<file path="src/rtl/rf_ctrl_pkg.sv">
// Shared types and constants for the RegFile access controller:
// register geometry, dump FSM states, requester ids and write payload.
package rf_ctrl_pkg;

    localparam int unsigned NREG  = 32;
    localparam int unsigned ADDRW = 5;
    localparam int unsigned DATAW = 32;

    typedef enum logic [1:0] {
        IDLE  = 2'd0,
        ISSUE = 2'd1,
        DRAIN = 2'd2
    } dump_state_e;

    // Requester ids, also used as bit positions in req/gnt vectors.
    localparam logic REQ_A = 1'b0;
    localparam logic REQ_B = 1'b1;

    typedef struct packed {
        logic [ADDRW-1:0] addr;
        logic [DATAW-1:0] data;
    } wr_req_t;

endpackage

</file>
<file path="src/rtl/regfile_access_ctrl_rr_arb2.sv">
// Two-way round-robin arbiter; LAST names the most recently granted requester
// and loses the next tie. Grants are combinational, LAST moves only on a grant.
module rr_arb2
    import rf_ctrl_pkg::*;
(
    input  logic       clk,
    input  logic       rst,
    input  logic [1:0] req,
    input  logic       freeze,
    output logic [1:0] gnt
);

    logic last_q;

    always_comb begin
        gnt = 2'b00;
        if (!freeze) begin
            if (req[REQ_A] && req[REQ_B]) begin
                if (last_q == REQ_B) gnt[REQ_A] = 1'b1;
                else                 gnt[REQ_B] = 1'b1;
            end else begin
                gnt = req;
            end
        end
    end

    // A grant is only ever raised for an active request, so gnt alone marks completion.
    always_ff @(posedge clk) begin
        if (rst)              last_q <= REQ_B;
        else if (gnt[REQ_A])  last_q <= REQ_A;
        else if (gnt[REQ_B])  last_q <= REQ_B;
    end

endmodule

</file>
<file path="src/rtl/regfile_access_ctrl.sv">
// RegFile side controller: round-robin write-port arbitration between ALU and
// load writeback, plus a sequencer that streams x0..x31 over the debug read port.
module regfile_access_ctrl
    import rf_ctrl_pkg::*;
#(
    parameter bit DUMP_FREEZE = 1'b1
) (
    input  logic             CLK,
    input  logic             RST,
    input  logic             A_REQ,
    input  logic [ADDRW-1:0] A_ADDR,
    input  logic [DATAW-1:0] A_DATA,
    output logic             A_GNT,
    input  logic             B_REQ,
    input  logic [ADDRW-1:0] B_ADDR,
    input  logic [DATAW-1:0] B_DATA,
    output logic             B_GNT,
    output logic             RF_WE,
    output logic [ADDRW-1:0] RF_AW,
    output logic [DATAW-1:0] RF_D,
    output logic [ADDRW-1:0] RF_DBR,
    input  logic [DATAW-1:0] RF_DBO,
    input  logic             DUMP_START,
    output logic             DUMP_BUSY,
    output logic             DUMP_VALID,
    output logic [ADDRW-1:0] DUMP_ADDR,
    output logic [DATAW-1:0] DUMP_DATA,
    output logic             DUMP_DONE
);

    localparam logic [ADDRW-1:0] LAST_IDX = ADDRW'(NREG - 1);

    dump_state_e      state_q, state_d;
    logic [ADDRW-1:0] cnt_q, cnt_d;
    logic             iss_v_q;
    logic [ADDRW-1:0] iss_a_q;
    logic             busy;
    logic             freeze;
    logic [1:0]       req, gnt;
    logic             a_fire, b_fire;
    wr_req_t          a_wr, b_wr, wr_sel;

    assign busy = (state_q != IDLE);

    // Reset releases the freeze so grants follow requests while reset is held.
    assign freeze = DUMP_FREEZE && busy && !RST;

    assign req[REQ_A] = A_REQ;
    assign req[REQ_B] = B_REQ;

    rr_arb2 u_arb (
        .clk    (CLK),
        .rst    (RST),
        .req    (req),
        .freeze (freeze),
        .gnt    (gnt)
    );

    assign A_GNT  = gnt[REQ_A];
    assign B_GNT  = gnt[REQ_B];
    assign a_fire = A_REQ & A_GNT;
    assign b_fire = B_REQ & B_GNT;

    assign a_wr = '{addr: A_ADDR, data: A_DATA};
    assign b_wr = '{addr: B_ADDR, data: B_DATA};

    // Write port mux; idle port drives zeros.
    always_comb begin
        wr_sel = '0;
        if (a_fire)      wr_sel = a_wr;
        else if (b_fire) wr_sel = b_wr;
    end

    assign RF_WE = a_fire | b_fire;
    assign RF_AW = wr_sel.addr;
    assign RF_D  = wr_sel.data;

    // Dump sequencer: next state and debug read address.
    always_comb begin
        state_d = state_q;
        cnt_d   = cnt_q;
        RF_DBR  = '0;
        case (state_q)
            IDLE: begin
                if (DUMP_START) begin
                    state_d = ISSUE;
                    cnt_d   = '0;
                end
            end
            ISSUE: begin
                RF_DBR = cnt_q;
                if (cnt_q == LAST_IDX) state_d = DRAIN;
                else                   cnt_d   = cnt_q + ADDRW'(1);
            end
            DRAIN:   state_d = IDLE;
            default: state_d = IDLE;
        endcase
    end

    // ISS_V/ISS_A track the RegFile's one-cycle read latency.
    always_ff @(posedge CLK) begin
        if (RST) begin
            state_q <= IDLE;
            cnt_q   <= '0;
            iss_v_q <= 1'b0;
            iss_a_q <= '0;
        end else begin
            state_q <= state_d;
            cnt_q   <= cnt_d;
            iss_v_q <= (state_q == ISSUE);
            iss_a_q <= cnt_q;
        end
    end

    assign DUMP_BUSY  = busy;
    assign DUMP_VALID = iss_v_q;
    assign DUMP_ADDR  = iss_a_q;
    assign DUMP_DATA  = iss_v_q ? RF_DBO : '0;
    assign DUMP_DONE  = iss_v_q && (iss_a_q == LAST_IDX);

endmodule
</file>
<file path="config.mk">
export PLATFORM = asap7
export DESIGN_NAME = regfile_access_ctrl
export DESIGN_NICKNAME = d
export VERILOG_FILES = /design/src/rtl/rf_ctrl_pkg.sv /design/src/rtl/regfile_access_ctrl_rr_arb2.sv /design/src/rtl/regfile_access_ctrl.sv
export SDC_FILE = /design/constraint.sdc
export NUM_CORES = 1
export LEC_CHECK = 0
export BUFFER_PORTS_ARGS = -buffer_cell BUFx2_ASAP7_75t_R
export CORE_MARGIN = 1.5
export CORE_UTILIZATION = 34
export CORNER = WC
export CTS_CLUSTER_SIZE = 8
export DETAILED_ROUTE_END_ITERATION = 16
export HOLD_SLACK_MARGIN = 12.0
export PLACE_DENSITY_LB_ADDON = 0.12
export SLEW_MARGIN = 30
export SYNTH_ARGS = -nofsm -noshare
export SYNTH_HDL_FRONTEND = slang
export SYNTH_SLANG_ARGS = --single-unit
</file>
<file path="constraint.sdc">
# times in ps, capacitances in fF
create_clock -name CLK -period 550 [get_ports CLK]
set_clock_uncertainty 15 [all_clocks]
set_input_delay 110 -clock CLK [delete_from_list [all_inputs] [get_ports CLK]]
set_output_delay 110 -clock CLK [all_outputs]
set_load 1 [all_outputs]
</file>
# After elaboration in Yosys (flattened, before gate mapping)
# Cells that the tools add are included.
# totals
inputBits	111
ramBits	0
rom_bits	0
latch_bits	0
elab_cells	41
mem_count	0
ff_bits	14
# op_classes
add_sub_neg	1
shifts	0
muxes	16
n_reduce_logical	10
eq_ne	6
mul	0
order_cmp	0
n_bitwise	3
div	0
# op_table
op	n
$mux W37	2
$mux W32	1
$mux W5	3
$eq A5 B5 Y1 const B	2
$pmux W5 S2	1
$mux W2	4
$ne A2 B2 Y1 const B	3
$reduce_bool A2 Y1	3
$add A5 B1 Y5 const B	1
$mux W1	4
$pmux W2 S2	1
$logic_and A1 B1 Y1	3
$reduce_and A3 Y1	1
$and A1 B1 Y1	2
$eq A2 B1 Y1 const B	1
$logic_not A2 Y1	1
$reduce_and A2 Y1	1
$logic_not A1 Y1	1
$or A1 B1 Y1	1

# Logic depth before layout (Yosys ltp)
# Gate-level depths: netlist of the first run.
# depth
depth_word	6
ltp_mapped	6
mapped_depth_nobuf	4

# Cells and area by module
# From an unflattened synthesis of the first run, not the netlist that was laid out.
# hier_totals
hier_cells	201
area_unflattened_um2	20.908
# by_module_without_submodules
mod	cells_per_inst	n_inst	area_each_um2	seq_area_each_um2
regfile_access_ctrl	192	1	19.785	3.791
rr_arb2	9	1	1.123	0.292

# Least setup slack after synthesis of the first run
# OpenSTA, ideal clock, no wires.
# synth_path
path_kind	input -> output
from	input port RST
to	output port RF_AW[0]
arrival_time_ps	341.0
slack_ps	84.0
required_ps	425.0
stages	6
cell_sequence	BUFx6f > AO21x1 > OA211x2 > BUFx6f > BUFx12f > AO22x2
# synth_between
elab_chain_len	6
# synth_lines
item	line_no	text
start: declaration	regfile_access_ctrl.sv:9	input logic RST,
$logic_not A1 Y1	regfile_access_ctrl.sv:46	assign freeze = DUMP_FREEZE && busy && !RST;
$logic_and A1 B1 Y1	regfile_access_ctrl.sv:46	
$mux W2	regfile_access_ctrl_rr_arb2.sv:17	if (!freeze) begin
via B_GNT	regfile_access_ctrl.sv:17	output logic B_GNT,
$and A1 B1 Y1	regfile_access_ctrl.sv:62	assign b_fire = B_REQ & B_GNT;
$mux W37	regfile_access_ctrl.sv:71	else if (b_fire) wr_sel = b_wr;
$mux W37	regfile_access_ctrl.sv:70	if (a_fire) wr_sel = a_wr;
end: declaration	regfile_access_ctrl.sv:19	output logic [ADDRW-1:0] RF_AW,
# The timed path passes the listed nets, and every way through them passes these cells.

# Worst setup path after layout of the first run
# layout_path
from	register state_q[1]
to	output port RF_D[13]
# layout_between
elab_chain_len	6
# layout_lines
item	line_no	text
start: declaration	regfile_access_ctrl.sv:33	dump_state_e state_q, state_d;
start signal: assignment	regfile_access_ctrl.sv:108	state_q <= state_d;
$reduce_bool A2 Y1 (*)	regfile_access_ctrl.sv:43	assign busy = (state_q != IDLE);
$logic_and A1 B1 Y1 (*)	regfile_access_ctrl.sv:46	
$mux W2 (*)	regfile_access_ctrl_rr_arb2.sv:17	
$and A1 B1 Y1	regfile_access_ctrl.sv:62	
$mux W37	regfile_access_ctrl.sv:71	
$mux W37 (*)	regfile_access_ctrl.sv:70	
end: declaration	regfile_access_ctrl.sv:20	output logic [DATAW-1:0] RF_D,
# Mark *: on every way between the ends. The rest lies on a longest branch, timed or not.

==> results of run 1 <==
metrics by stage:
stage	setup WS, ps	util (%)
finish	10.0	64.7
global route	0.0517	64.7
CTS	15.1	64.7
detailed placement	33.9	64.3
global placement	35.8	64.3
floorplan	84.0	-
power groups by stage:
stage	Clock (mW)	Sequential, mW	Combinational, mW
2_1_floorplan	0	0.0261	0.0182
3_3_place_gp	0	0.0261	0.0380
3_5_place_dp	0	0.0261	0.0382
4_1_cts	0.0110	0.0252	0.0383
5_1_grt	0.0119	0.0252	0.0398
6_report	0.0110	0.0252	0.0380
worst register-to-register path, stage by stage (launching register included):
cell and delay [ps]:
DFFHQNx1_ASAP7_75t_R 120, OR4x1_ASAP7_75t_R 74, OR3x2_ASAP7_75t_R 67, OA211x2_ASAP7_75t_R 61, OAI22x1_ASAP7_75t_R 19
area by class of cell:
| type | instances | share of cell area (%) |
|---|---|---|
| multi-input combinational | 115 | 36.7 |
| tap | 52 | 4.54 |
| inverter | 18 | 2.36 |
| clock buffer | 3 | 0.655 |
| sequential | 14 | 12.2 |
| timing repair buffer | 199 | 43.5 |
routing by layer:
metal  wire [um]  part of all wire (%)
M7             0                     0
M6             0                     0
M5           105                    11
M4           160                    17
M3           356                    38
M2           318                    34
layout by cell type, fill, tap and decap left out, types with 2 or more instances in the layout:
| cell | instances |
|---|---|
| DFFHQNx1_ASAP7_75t_R | 14 |
| OR3x1_ASAP7_75t_R | 3 |
| INVx1_ASAP7_75t_R | 18 |
| BUFx2_ASAP7_75t_R | 202 |
| AO21x1_ASAP7_75t_R | 6 |
| OR4x1_ASAP7_75t_R | 3 |
| AO22x2_ASAP7_75t_R | 9 |
| AND3x1_ASAP7_75t_R | 6 |
| NOR2x1_ASAP7_75t_R | 9 |
| OR2x2_ASAP7_75t_R | 2 |
| NAND2x1_ASAP7_75t_R | 3 |
| AO22x1_ASAP7_75t_R | 28 |
| OA21x2_ASAP7_75t_R | 3 |
| AND2x2_ASAP7_75t_R | 33 |
| OA211x2_ASAP7_75t_R | 5 |
path summary, 6_finish.rpt:
check / slack [ps] / endpoint / cells past startpoint / startpoint
worst max-delay path: 10 / RF_D[13] / 4 / state_q[1]$_SDFFE_PP0P_
worst max register to register: 172 / cnt_q[3]$_SDFFE_PP0P_ / 4 / cnt_q[1]$_SDFFE_PP0P_
worst min register to register: 90 / DUMP_ADDR[4]$_SDFF_PP0_ / 1 / cnt_q[4]$_SDFFE_PP0P_
worst min-delay path: 90 / DUMP_ADDR[4]$_SDFF_PP0_ / 1 / cnt_q[4]$_SDFFE_PP0P_
logic make-up (layout without fill, tap and decap cells):
logic type | after synthesis | in the layout | share of synthesized area [%]
compound gates | 53 | 53 | 35.9
buf+inv | 33 | 220 | 12.4
simple gates | 62 | 62 | 29.9
flops | 14 | 14 | 21.9
flip-flops by register name, indices dropped and copies added (netlist names):
register	flops
DUMP_ADDR	5
DUMP_VALID	1
u_arb.last_q	1
state_q	2
cnt_q	5
==> impl_metrics.tcl, run 1 <==
set metrics [dict create \
    synthesis.area_per_instance_um2 0.115 \
    finalWirelength_um 940 \
    synth.top_cell.area_share_pct 21.9 \
    dominantRegCellSynth "DFFHQNx1_ASAP7_75t_R" \
    min-delay-path-class "register to register" \
    largest_fanout_on_the_critical_path 39 \
    power.clock.fraction_pct 14.8 \
    area_taken_by_multi_input_logic_gates_um2 12.3 \
    synth_top_cells_by_area "DFFHQNx1_ASAP7_75t_R (22%), AO22x1_ASAP7_75t_R (20%), AND2x2_ASAP7_75t_R (15%), AO22x2_ASAP7_75t_R (7.0%), INVx1_ASAP7_75t_R (4.2%)" \
    synth_common_cells "AND2x2_ASAP7_75t_R (33), AO22x1_ASAP7_75t_R (28), INVx1_ASAP7_75t_R (18), DFFHQNx1_ASAP7_75t_R (14), BUFx2_ASAP7_75t_R (10)" \
    clkSinkCount 14 \
    p_leak_nw 452 \
    grt_first_pass_wirelength_mm 1.33 \
    cts_root_buf "BUFx2_ASAP7_75t_R" \
    grt_remaining_overflow 0 \
    postSynthRegisterBits 14 \
    drtIter0Drc 54 \
    synth_cells 162 \
    hold_violation_total_from_the_final_report 0 \
    sequential_share_of_the_synthesized_area_pct 21.9 \
    clock_tree.htree_level_count 1 \
    count_of_vias_placed_by_the_detailed_router 2410 \
    drt.antenna.violating_nets 0 \
    sequential_cell_area_um2 4.08 \
    cts_hold_repair.buffers 0 \
    wire_per_inst_um 2.34 \
    cts-buffers-inserted 3 \
    clkTransAtPathRegs_ps 35 \
    grt.busiest_layer "M2" \
    layout.filler_cells 316 \
    remaining_design_rule_violation_count 0 \
    crit_path_end_kind "output pin" \
    synth.distinct_cells 23 \
    pwr_density_cell_nw_per_um2 2220 \
    rsz0062_at_grt "no" \
    io_pins 196 \
    intPower_mw 0.0518 \
    crit_path_max_delay_cell_type "OA211x2_ASAP7_75t_R" \
    grtUsagem3_pct 16.1 \
    initial_utilization_pct 36.2 \
    first_pass_iters 4 \
    floorplan.die_area_um2 108 \
    start_kind "register" \
    timing.critical_path.arrival_ps 415 \
    synthToLayoutAreaGrowth_pct 79.0 \
    switching_share_pct 29.6 \
    die_h_um 10.4 \
    tightest_hold_margin_ps 89.7 \
    grt_util_all_layers_pct 9.90 \
    clock_latency_ps 60 \
    final-instance-count-excl-fill 401 \
    fin_total_pwr_mw 0.0742 \
    syn-cell-area_um2 18.6 \
    row_count 26 \
    slew_hr_pct 45.4 \
    antenna_cells 0 \
    finalCritPeriodShare_pct 98.2 \
    path_class "register to output pin" \
    endpoint_required_time_on_the_critical_path_ps 425 \
    post_cts_resized 0 \
    grt_util_m4_pct 7.35 \
    buffer_ports.inserted 195 \
    place.detailed.instances 398 \
    switchingPower_mw 0.0220 \
    totalNegativeSetupSlack_ps 0 \
    ctsLongestPathBuffers 2 \
    grt_max_degree 41 \
    gp_congestion 0.616 \
    synth_top_area_cell "DFFHQNx1_ASAP7_75t_R" \
    power.ir.vdd_worst_uv 624 \
    synth_async_sr_flop_share_pct 0 \
    first_global_vias 2139 \
    power.sequential.fraction_pct 34.0 \
    final_area_um2 33.4 \
    post_layout_min_period_ps 540 \
    power_frac_comb_pct 51.2 \
    synth_fp_nets 273 \
    ys_warns 1 \
    floorplan.die.width_um 10.4 \
    drv_cap 0 \
    post_route_cells_drive_above_1_share_pct 73.1 \
    run_status "finished, final reports clean" \
    core_area_um2 51.6 \
    max_slew.worst_pin.slew_ps 175 \
    routed_via_density 6.01 \
    timing.critical_path.cells "AO21x1 > OA211x2 > AO22x1 > BUFx2" \
    cts_tree "done" \
    critical_path.top_delay_family "compound AO/OA/AOI/OAI gates" \
    nNetsFinal 462 \
    postPlaceCellArea_um2 33.2 \
    clock.fmax_mhz 1850 \
    synthMostInstantiatedCell "AND2x2_ASAP7_75t_R" \
    slowest_delay_ps 111 \
    max_slew_violations 0 \
    hpwl_um 838 \
    final-setup-viol-count 0 \
    grt.m2_usage_pct 19.7 \
    worstPathBufferInverterCount 1 \
    cts.repair_timing.setup_buffer_count 0 \
]
No activity file was read; power rests on OpenSTA's default activity.
==> run 2: changes to the inputs <==
--- a/config.mk
+++ b/config.mk
@@ -5,9 +5,10 @@
 export SDC_FILE = /design/constraint.sdc
 export NUM_CORES = 1
 export LEC_CHECK = 0
+export ABC_AREA = 1
 export BUFFER_PORTS_ARGS = -buffer_cell BUFx2_ASAP7_75t_R
 export CORE_MARGIN = 1.5
-export CORE_UTILIZATION = 34
+export CORE_UTILIZATION = 35
 export CORNER = WC
 export CTS_CLUSTER_SIZE = 8
 export DETAILED_ROUTE_END_ITERATION = 16
==> impl_metrics.tcl, run 2 <==
set metrics [dict create \
    run_status "finished, final reports clean" \
    synthesis.area_per_instance_um2 0.0973 \
    synth_common_cells "INVx1_ASAP7_75t_R (90), OAI22x1_ASAP7_75t_R (37), AND2x2_ASAP7_75t_R (35), DFFHQNx1_ASAP7_75t_R (14), NOR2x1_ASAP7_75t_R (9)" \
    max_slew_violations 0 \
    synthMostInstantiatedCell "INVx1_ASAP7_75t_R" \
    worst_r2r_path_depth 5 \
    mostFrequentLayoutCell "BUFx2_ASAP7_75t_R" \
    cts_root_buf "BUFx2_ASAP7_75t_R" \
    rsz0062_at_grt "yes" \
    synth_top_area_cell "OAI22x1_ASAP7_75t_R" \
    clkTransAtPathRegs_ps 41 \
    count_of_vias_placed_by_the_detailed_router 2627 \
    synth.top_cell.area_share_pct 23.4 \
    nNetsFinal 543 \
    drt.antenna.violating_nets 0 \
    grt_first_pass_wirelength_mm 1.32 \
    endpoint_required_time_on_the_critical_path_ps 425 \
    reg2reg_setup_slack_ps 190 \
    die_h_um 11.1 \
    crit_path_max_delay_cell_type "DFFHQNx1_ASAP7_75t_R" \
    path_class "register to output pin" \
    slew_hr_pct 60.2 \
    power.ir.vdd_worst_uv 602 \
    io_pins 196 \
    core_area_um2 63.4 \
    gp_congestion 0.542 \
    antenna_cells 0 \
    critical_path_depth 8 \
    first_pass_iters 2 \
    switchingPower_mw 0.0304 \
    grt_max_degree 31 \
    pwr_density_cell_nw_per_um2 2250 \
    critical_path.top_delay_family "buffers and inverters" \
    regToRegEndpoint "cnt_q[3]$_SDFFE_PP0P_" \
    finalWirelength_um 909 \
    slowest_delay_ps 91 \
    postSynthRegisterBits 14 \
    grt_util_all_layers_pct 8.43 \
    crit_end "RF_D[8]" \
    post-route-worst-setup-slack_ps 15.0 \
    crit_path_end_kind "output pin" \
    largest_fanout_on_the_critical_path 15 \
    start_kind "register" \
    floorplan.die_area_um2 124 \
    layout_common_cells "BUFx2_ASAP7_75t_R (201), INVx1_ASAP7_75t_R (90), OAI22x1_ASAP7_75t_R (37), AND2x2_ASAP7_75t_R (35), DFFHQNx1_ASAP7_75t_R (14)" \
    ctsLongestPathBuffers 2 \
    timing.critical_path.arrival_ps 410 \
    power.sequential.fraction_pct 29.0 \
    buffer_ports.inserted 195 \
    hpwl_um 824 \
    finalCritPeriodShare_pct 97.3 \
    place_worst_setup_slack_ps 70.0 \
    synthToLayoutAreaGrowth_pct 67.3 \
    initial_utilization_pct 36.4 \
    hold_violation_total_from_the_final_report 0 \
    wire_per_inst_um 1.86 \
    floorplan.die.width_um 11.1 \
    clock_latency_ps 63 \
    synth_fp_nets 348 \
    routed_via_density 5.37 \
    reg2reg_from "cnt_q[0]$_SDFFE_PP0P_" \
    timing.hold.worst_path_depth 1 \
    drtIter0Drc 40 \
    clock.fmax_mhz 1870 \
    p_leak_nw 521 \
    remaining_design_rule_violation_count 0 \
    row_count 29 \
    dominantRegCellSynth "DFFHQNx1_ASAP7_75t_R" \
    clock_tree.htree_level_count 1 \
    post_layout_min_period_ps 535 \
    clkSinkCount 14 \
    max_slew.worst_pin.slew_ps 127 \
    cpMostUsedCell "AND2x4_ASAP7_75t_R" \
    intPower_mw 0.0560 \
    synth_async_sr_flop_share_pct 0 \
    power_frac_comb_pct 54.1 \
    final-setup-viol-count 0 \
    cts_tree "done" \
    drv_cap 0 \
    sequential_share_of_the_synthesized_area_pct 17.7 \
    synth.distinct_cells 20 \
    synth_top_cells_by_area "OAI22x1_ASAP7_75t_R (23%), DFFHQNx1_ASAP7_75t_R (18%), INVx1_ASAP7_75t_R (17%), AND2x2_ASAP7_75t_R (13%), AOI21x1_ASAP7_75t_R (4.0%)" \
    critPathLaunch "state_q[1]$_SDFFE_PP0P_" \
    ys_warns 1 \
    cts-buffers-inserted 3 \
    layout.filler_cells 371 \
    worstPathBufferInverterCount 4 \
    timing.critical_path.cells "AND2x4 > NOR2x1 > INVx2 > AND2x4 > INVx3 > BUFx6f > OAI22x1 > BUFx2" \
    fin_total_pwr_mw 0.0869 \
    post_route_cells_drive_above_1_share_pct 57.3 \
    syn-cell-area_um2 23.1 \
    min-delay-path-class "register to register" \
    first_global_vias 2507 \
    grt_remaining_overflow 0 \
    synth_cells 237 \
    switching_share_pct 35.0 \
    power.clock.fraction_pct 16.9 \
]
run 2: how the worst min path moves through the flow:
stage | slack, ps | from | endpoint
after global routing | 81 | cnt_q[4]$_SDFFE_PP0P_ | DUMP_ADDR[4]$_SDFF_PP0_
final | 76 | cnt_q[4]$_SDFFE_PP0P_ | DUMP_ADDR[4]$_SDFF_PP0_
after detailed placement | 78 | cnt_q[4]$_SDFFE_PP0P_ | DUMP_ADDR[4]$_SDFF_PP0_
after CTS | 77 | cnt_q[4]$_SDFFE_PP0P_ | DUMP_ADDR[4]$_SDFF_PP0_
after floorplan | 73 | cnt_q[4]$_SDFFE_PP0P_ | DUMP_ADDR[4]$_SDFF_PP0_
after global placement | 77 | cnt_q[4]$_SDFFE_PP0P_ | DUMP_ADDR[4]$_SDFF_PP0_
run 2: repair_timing:
item | CTS | global route
setup endpoints to repair | 0 | 6
endpoints found under the hold margin | 0 | 0
setup buffers | 0 | 0
hold buffers | 0 | 0
resized for setup | 0 | 0
run 2: power groups by stage:
| stage | Combinational, mW | Clock (mW) | Sequential [mW] |
|---|---|---|---|
| 6_report | 0.0470 | 0.0147 | 0.0252 |
| 5_1_grt | 0.0496 | 0.0159 | 0.0252 |
| 4_1_cts | 0.0475 | 0.0148 | 0.0252 |
| 3_5_place_dp | 0.0474 | 0 | 0.0261 |
| 3_3_place_gp | 0.0471 | 0 | 0.0261 |
| 2_1_floorplan | 0.0265 | 0 | 0.0261 |
run 2: per-stage QoR:
step	hold slack (ps)	std cells	setup TNS (ps)	area, um^2	util [%]
floorplan	72.6	237	0	23.1	-
global placement	77.2	485	0	38.2	60.3
CTS	77.2	489	0	38.6	60.8
finish	76.2	489	0	38.6	60.8
global route	81.3	489	-5.76	38.6	60.8
detailed placement	77.5	485	0	38.2	60.3
run 2: cell type report:
class | count | area [um^2] | area share [%]
timing repair buffer | 202 | 15.0 | 38.8
multi-input combinational | 119 | 13.4 | 34.8
tap | 58 | 1.69 | 4.38
inverter | 92 | 4.07 | 10.5
clock buffer | 4 | 0.335 | 0.869
sequential | 14 | 4.08 | 10.6
run 2: worst register-to-register path, stage by stage (launching register included):
cell	delay, ps
DFFHQNx1_ASAP7_75t_R	116
NOR2x1_ASAP7_75t_R	59
NAND2x1_ASAP7_75t_R	30
OAI21x1_ASAP7_75t_R	66
NAND3x1_ASAP7_75t_R	29
AOI21x1_ASAP7_75t_R	21
run 2: logic make-up (layout without fill, tap and decap cells):
family / Yosys count / in the layout / share of synthesized area [%]
AO/OA/AOI/OAI: 51 / 51 / 30.3
AND/OR/NAND/NOR: 67 / 67 / 27.3
flip-flops: 14 / 14 / 17.7
buffers and inverters: 104 / 298 / 24.0
XOR/XNOR: 1 / 1 / 0.695
run 2: routing by layer:
metal	global-route usage, %	share of wire, %	vias up	routed length, um
M5	4.53	11	0	101
M7	0	0	-	0
M3	14.2	36	242	328
M6	0	0	0	0
M4	5.10	16	84	147
M1	-	-	1098	-
M2	17.9	36	1203	331
==> run 3: changes to the inputs <==
--- a/config.mk
+++ b/config.mk
@@ -8,11 +8,12 @@
 export ABC_AREA = 1
 export BUFFER_PORTS_ARGS = -buffer_cell BUFx2_ASAP7_75t_R
 export CORE_MARGIN = 1.5
-export CORE_UTILIZATION = 35
+export CORE_UTILIZATION = 37
 export CORNER = WC
 export CTS_CLUSTER_SIZE = 8
 export DETAILED_ROUTE_END_ITERATION = 16
 export HOLD_SLACK_MARGIN = 12.0
+export MAX_ROUTING_LAYER = M5
 export PLACE_DENSITY_LB_ADDON = 0.12
 export SLEW_MARGIN = 30
 export SYNTH_ARGS = -nofsm -noshare
==> impl_metrics.tcl, run 3 (synthesis gave the netlist of run 2 again) <==
set metrics [dict create \
    cts-buffers-inserted 3 \
    run_status "finished, final reports clean" \
    row_count 28 \
    cts_root_buf "BUFx2_ASAP7_75t_R" \
    critical_path.top_delay_family "buffers and inverters" \
    drtIter0Drc 41 \
    crit_path_end_kind "output pin" \
    largest_fanout_on_the_critical_path 14 \
    layout.core_utilization_pct 65.5 \
    first_pass_iters 3 \
    m4_length_um 118 \
    layout.filler_cells 390 \
    ctsLongestPathBuffers 2 \
    slowest_delay_ps 91 \
    grt_first_pass_wirelength_mm 1.35 \
    power.clock.fraction_pct 16.5 \
    layout_common_cells "BUFx2_ASAP7_75t_R (200), INVx1_ASAP7_75t_R (90), OAI22x1_ASAP7_75t_R (37), AND2x2_ASAP7_75t_R (35), DFFHQNx1_ASAP7_75t_R (14)" \
    timing.critical_path.cells "AND2x4 > NOR2x1 > INVx2 > AND2x4 > INVx4 > BUFx12f > OAI22x1 > BUFx2" \
    max_slew_violations 0 \
    intPower_mw 0.0566 \
    m3_length_um 347 \
    finalWirelength_um 907 \
    postPlaceCellArea_um2 38.2 \
    core_area_um2 59.2 \
    timing.critical_path.arrival_ps 403 \
    drt.antenna.violating_nets 0 \
    post_layout_min_period_ps 528 \
    clkTransAtPathRegs_ps 39 \
    count_of_vias_placed_by_the_detailed_router 2629 \
    place_worst_setup_slack_ps 60.2 \
    crit_path_max_delay_cell_type "DFFHQNx1_ASAP7_75t_R" \
    start_kind "register" \
    routed_via_density 5.40 \
    p_leak_nw 527 \
    pwr_density_cell_nw_per_um2 2260 \
    floorplan.die.width_um 10.9 \
    power.sequential.fraction_pct 28.8 \
    antenna_cells 0 \
    clock.fmax_mhz 1900 \
    remaining_design_rule_violation_count 0 \
    grt_util_all_layers_pct 11.6 \
    wire_per_inst_um 1.86 \
    timing.hold.worst_path_depth 1 \
    post-route-worst-setup-slack_ps 22.4 \
    initial_utilization_pct 39.0 \
    power_frac_comb_pct 54.7 \
    route.layer.m2.wl_um 338 \
    mostFrequentLayoutCell "BUFx2_ASAP7_75t_R" \
    cts.repair_timing.setup_buffer_count 0 \
    switching_share_pct 34.7 \
    slew_hr_pct 60.6 \
    io_pins 196 \
    worst_r2r_path_depth 5 \
    buffer_ports.inserted 195 \
    die_h_um 10.9 \
    nNetsFinal 543 \
    endpoint_required_time_on_the_critical_path_ps 425 \
    cpMostUsedCell "AND2x4_ASAP7_75t_R" \
    hold_violation_total_from_the_final_report 0 \
    clock_latency_ps 62 \
    finalCritPeriodShare_pct 95.9 \
    post_route_cells_drive_above_1_share_pct 57.3 \
    clkSinkCount 14 \
    critical_path_depth 8 \
    place.detailed.instances 483 \
    synthToLayoutAreaGrowth_pct 68.0 \
    switchingPower_mw 0.0304 \
    first_global_vias 2459 \
    cts_hold_repair.buffers 0 \
    grt_max_degree 27 \
    floorplan.die_area_um2 119 \
    grt_remaining_overflow 0 \
    min-delay-path-class "register to register" \
    totalNegativeSetupSlack_ps 0 \
    gp_congestion 0.579 \
    clock_tree.htree_level_count 1 \
    final-setup-viol-count 0 \
    final_area_um2 38.8 \
    final-instance-count-excl-fill 487 \
    rsz0062_at_grt "no" \
    power.ir.vdd_worst_uv 961 \
    max_slew.worst_pin.slew_ps 126 \
    worstPathBufferInverterCount 4 \
    cts_tree "done" \
    path_class "register to output pin" \
    drv_cap 0 \
    hpwl_um 822 \
]
-- run 3: changes by cell type in the layout (fill, tap and decap cells not counted) --
| cell | previous run | this run |
|---|---|---|
| BUFx3_ASAP7_75t_R | 1 | 2 |
| INVx3_ASAP7_75t_R | 1 | 0 |
| BUFx6f_ASAP7_75t_R | 3 | 0 |
| BUFx12f_ASAP7_75t_R | 0 | 2 |
| INVx4_ASAP7_75t_R | 0 | 1 |
| BUFx5_ASAP7_75t_R | 0 | 1 |
| BUFx2_ASAP7_75t_R | 201 | 200 |
-- run 3: layout make-up --
cell class | count | area, um^2 | area share, %
flip-flops and latches | 14 | 4.08 | 10.5
clock buffers | 4 | 0.335 | 0.865
inverters | 92 | 4.08 | 10.5
multi-input cells | 119 | 13.4 | 34.7
well taps | 56 | 1.63 | 4.21
repair buffers | 202 | 15.2 | 39.2
-- run 3: per-stage QoR --
stage               hold slack, ps  total power [mW]
floorplan                     72.6            0.0526
global route                  85.3            0.0912
detailed placement            80.0            0.0736
global placement              76.6            0.0733
CTS                           79.5            0.0873
finish                        78.1            0.0876
-- run 3: final timing paths --
kind / from / to / slack (ps)
max: state_q[1]$_SDFFE_PP0P_ / RF_D[16] / 22
min: cnt_q[4]$_SDFFE_PP0P_ / DUMP_ADDR[4]$_SDFF_PP0_ / 78
max reg2reg: cnt_q[0]$_SDFFE_PP0P_ / cnt_q[1]$_SDFFE_PP0P_ / 195
min reg2reg: cnt_q[4]$_SDFFE_PP0P_ / DUMP_ADDR[4]$_SDFF_PP0_ / 78
-- run 3: per-layer routing --
layer	global-route usage [%]	vias to the layer above	share of wire [%]
M1	-	1098	-
M2	18.4	1193	37
M3	15.1	234	38
M4	5.45	104	13
M5	5.46	0	11
M6	-	0	0
M7	-	-	0
-- run 3: what timing repair did --
| action | CTS | global route |
|---|---|---|
| resized for setup | 0 | 3 |
| hold endpoints to repair | 0 | 0 |
| endpoints found under the setup margin | 0 | 26 |
-- run 3: power by group through the flow --
stage          Sequential [mW]  Clock [mW]  Combinational, mW
6_report                0.0252      0.0145             0.0479
2_1_floorplan           0.0261           0             0.0265
5_1_grt                 0.0252      0.0155             0.0505
3_3_place_gp            0.0261           0             0.0472
4_1_cts                 0.0252      0.0145             0.0476
3_5_place_dp            0.0261           0             0.0475
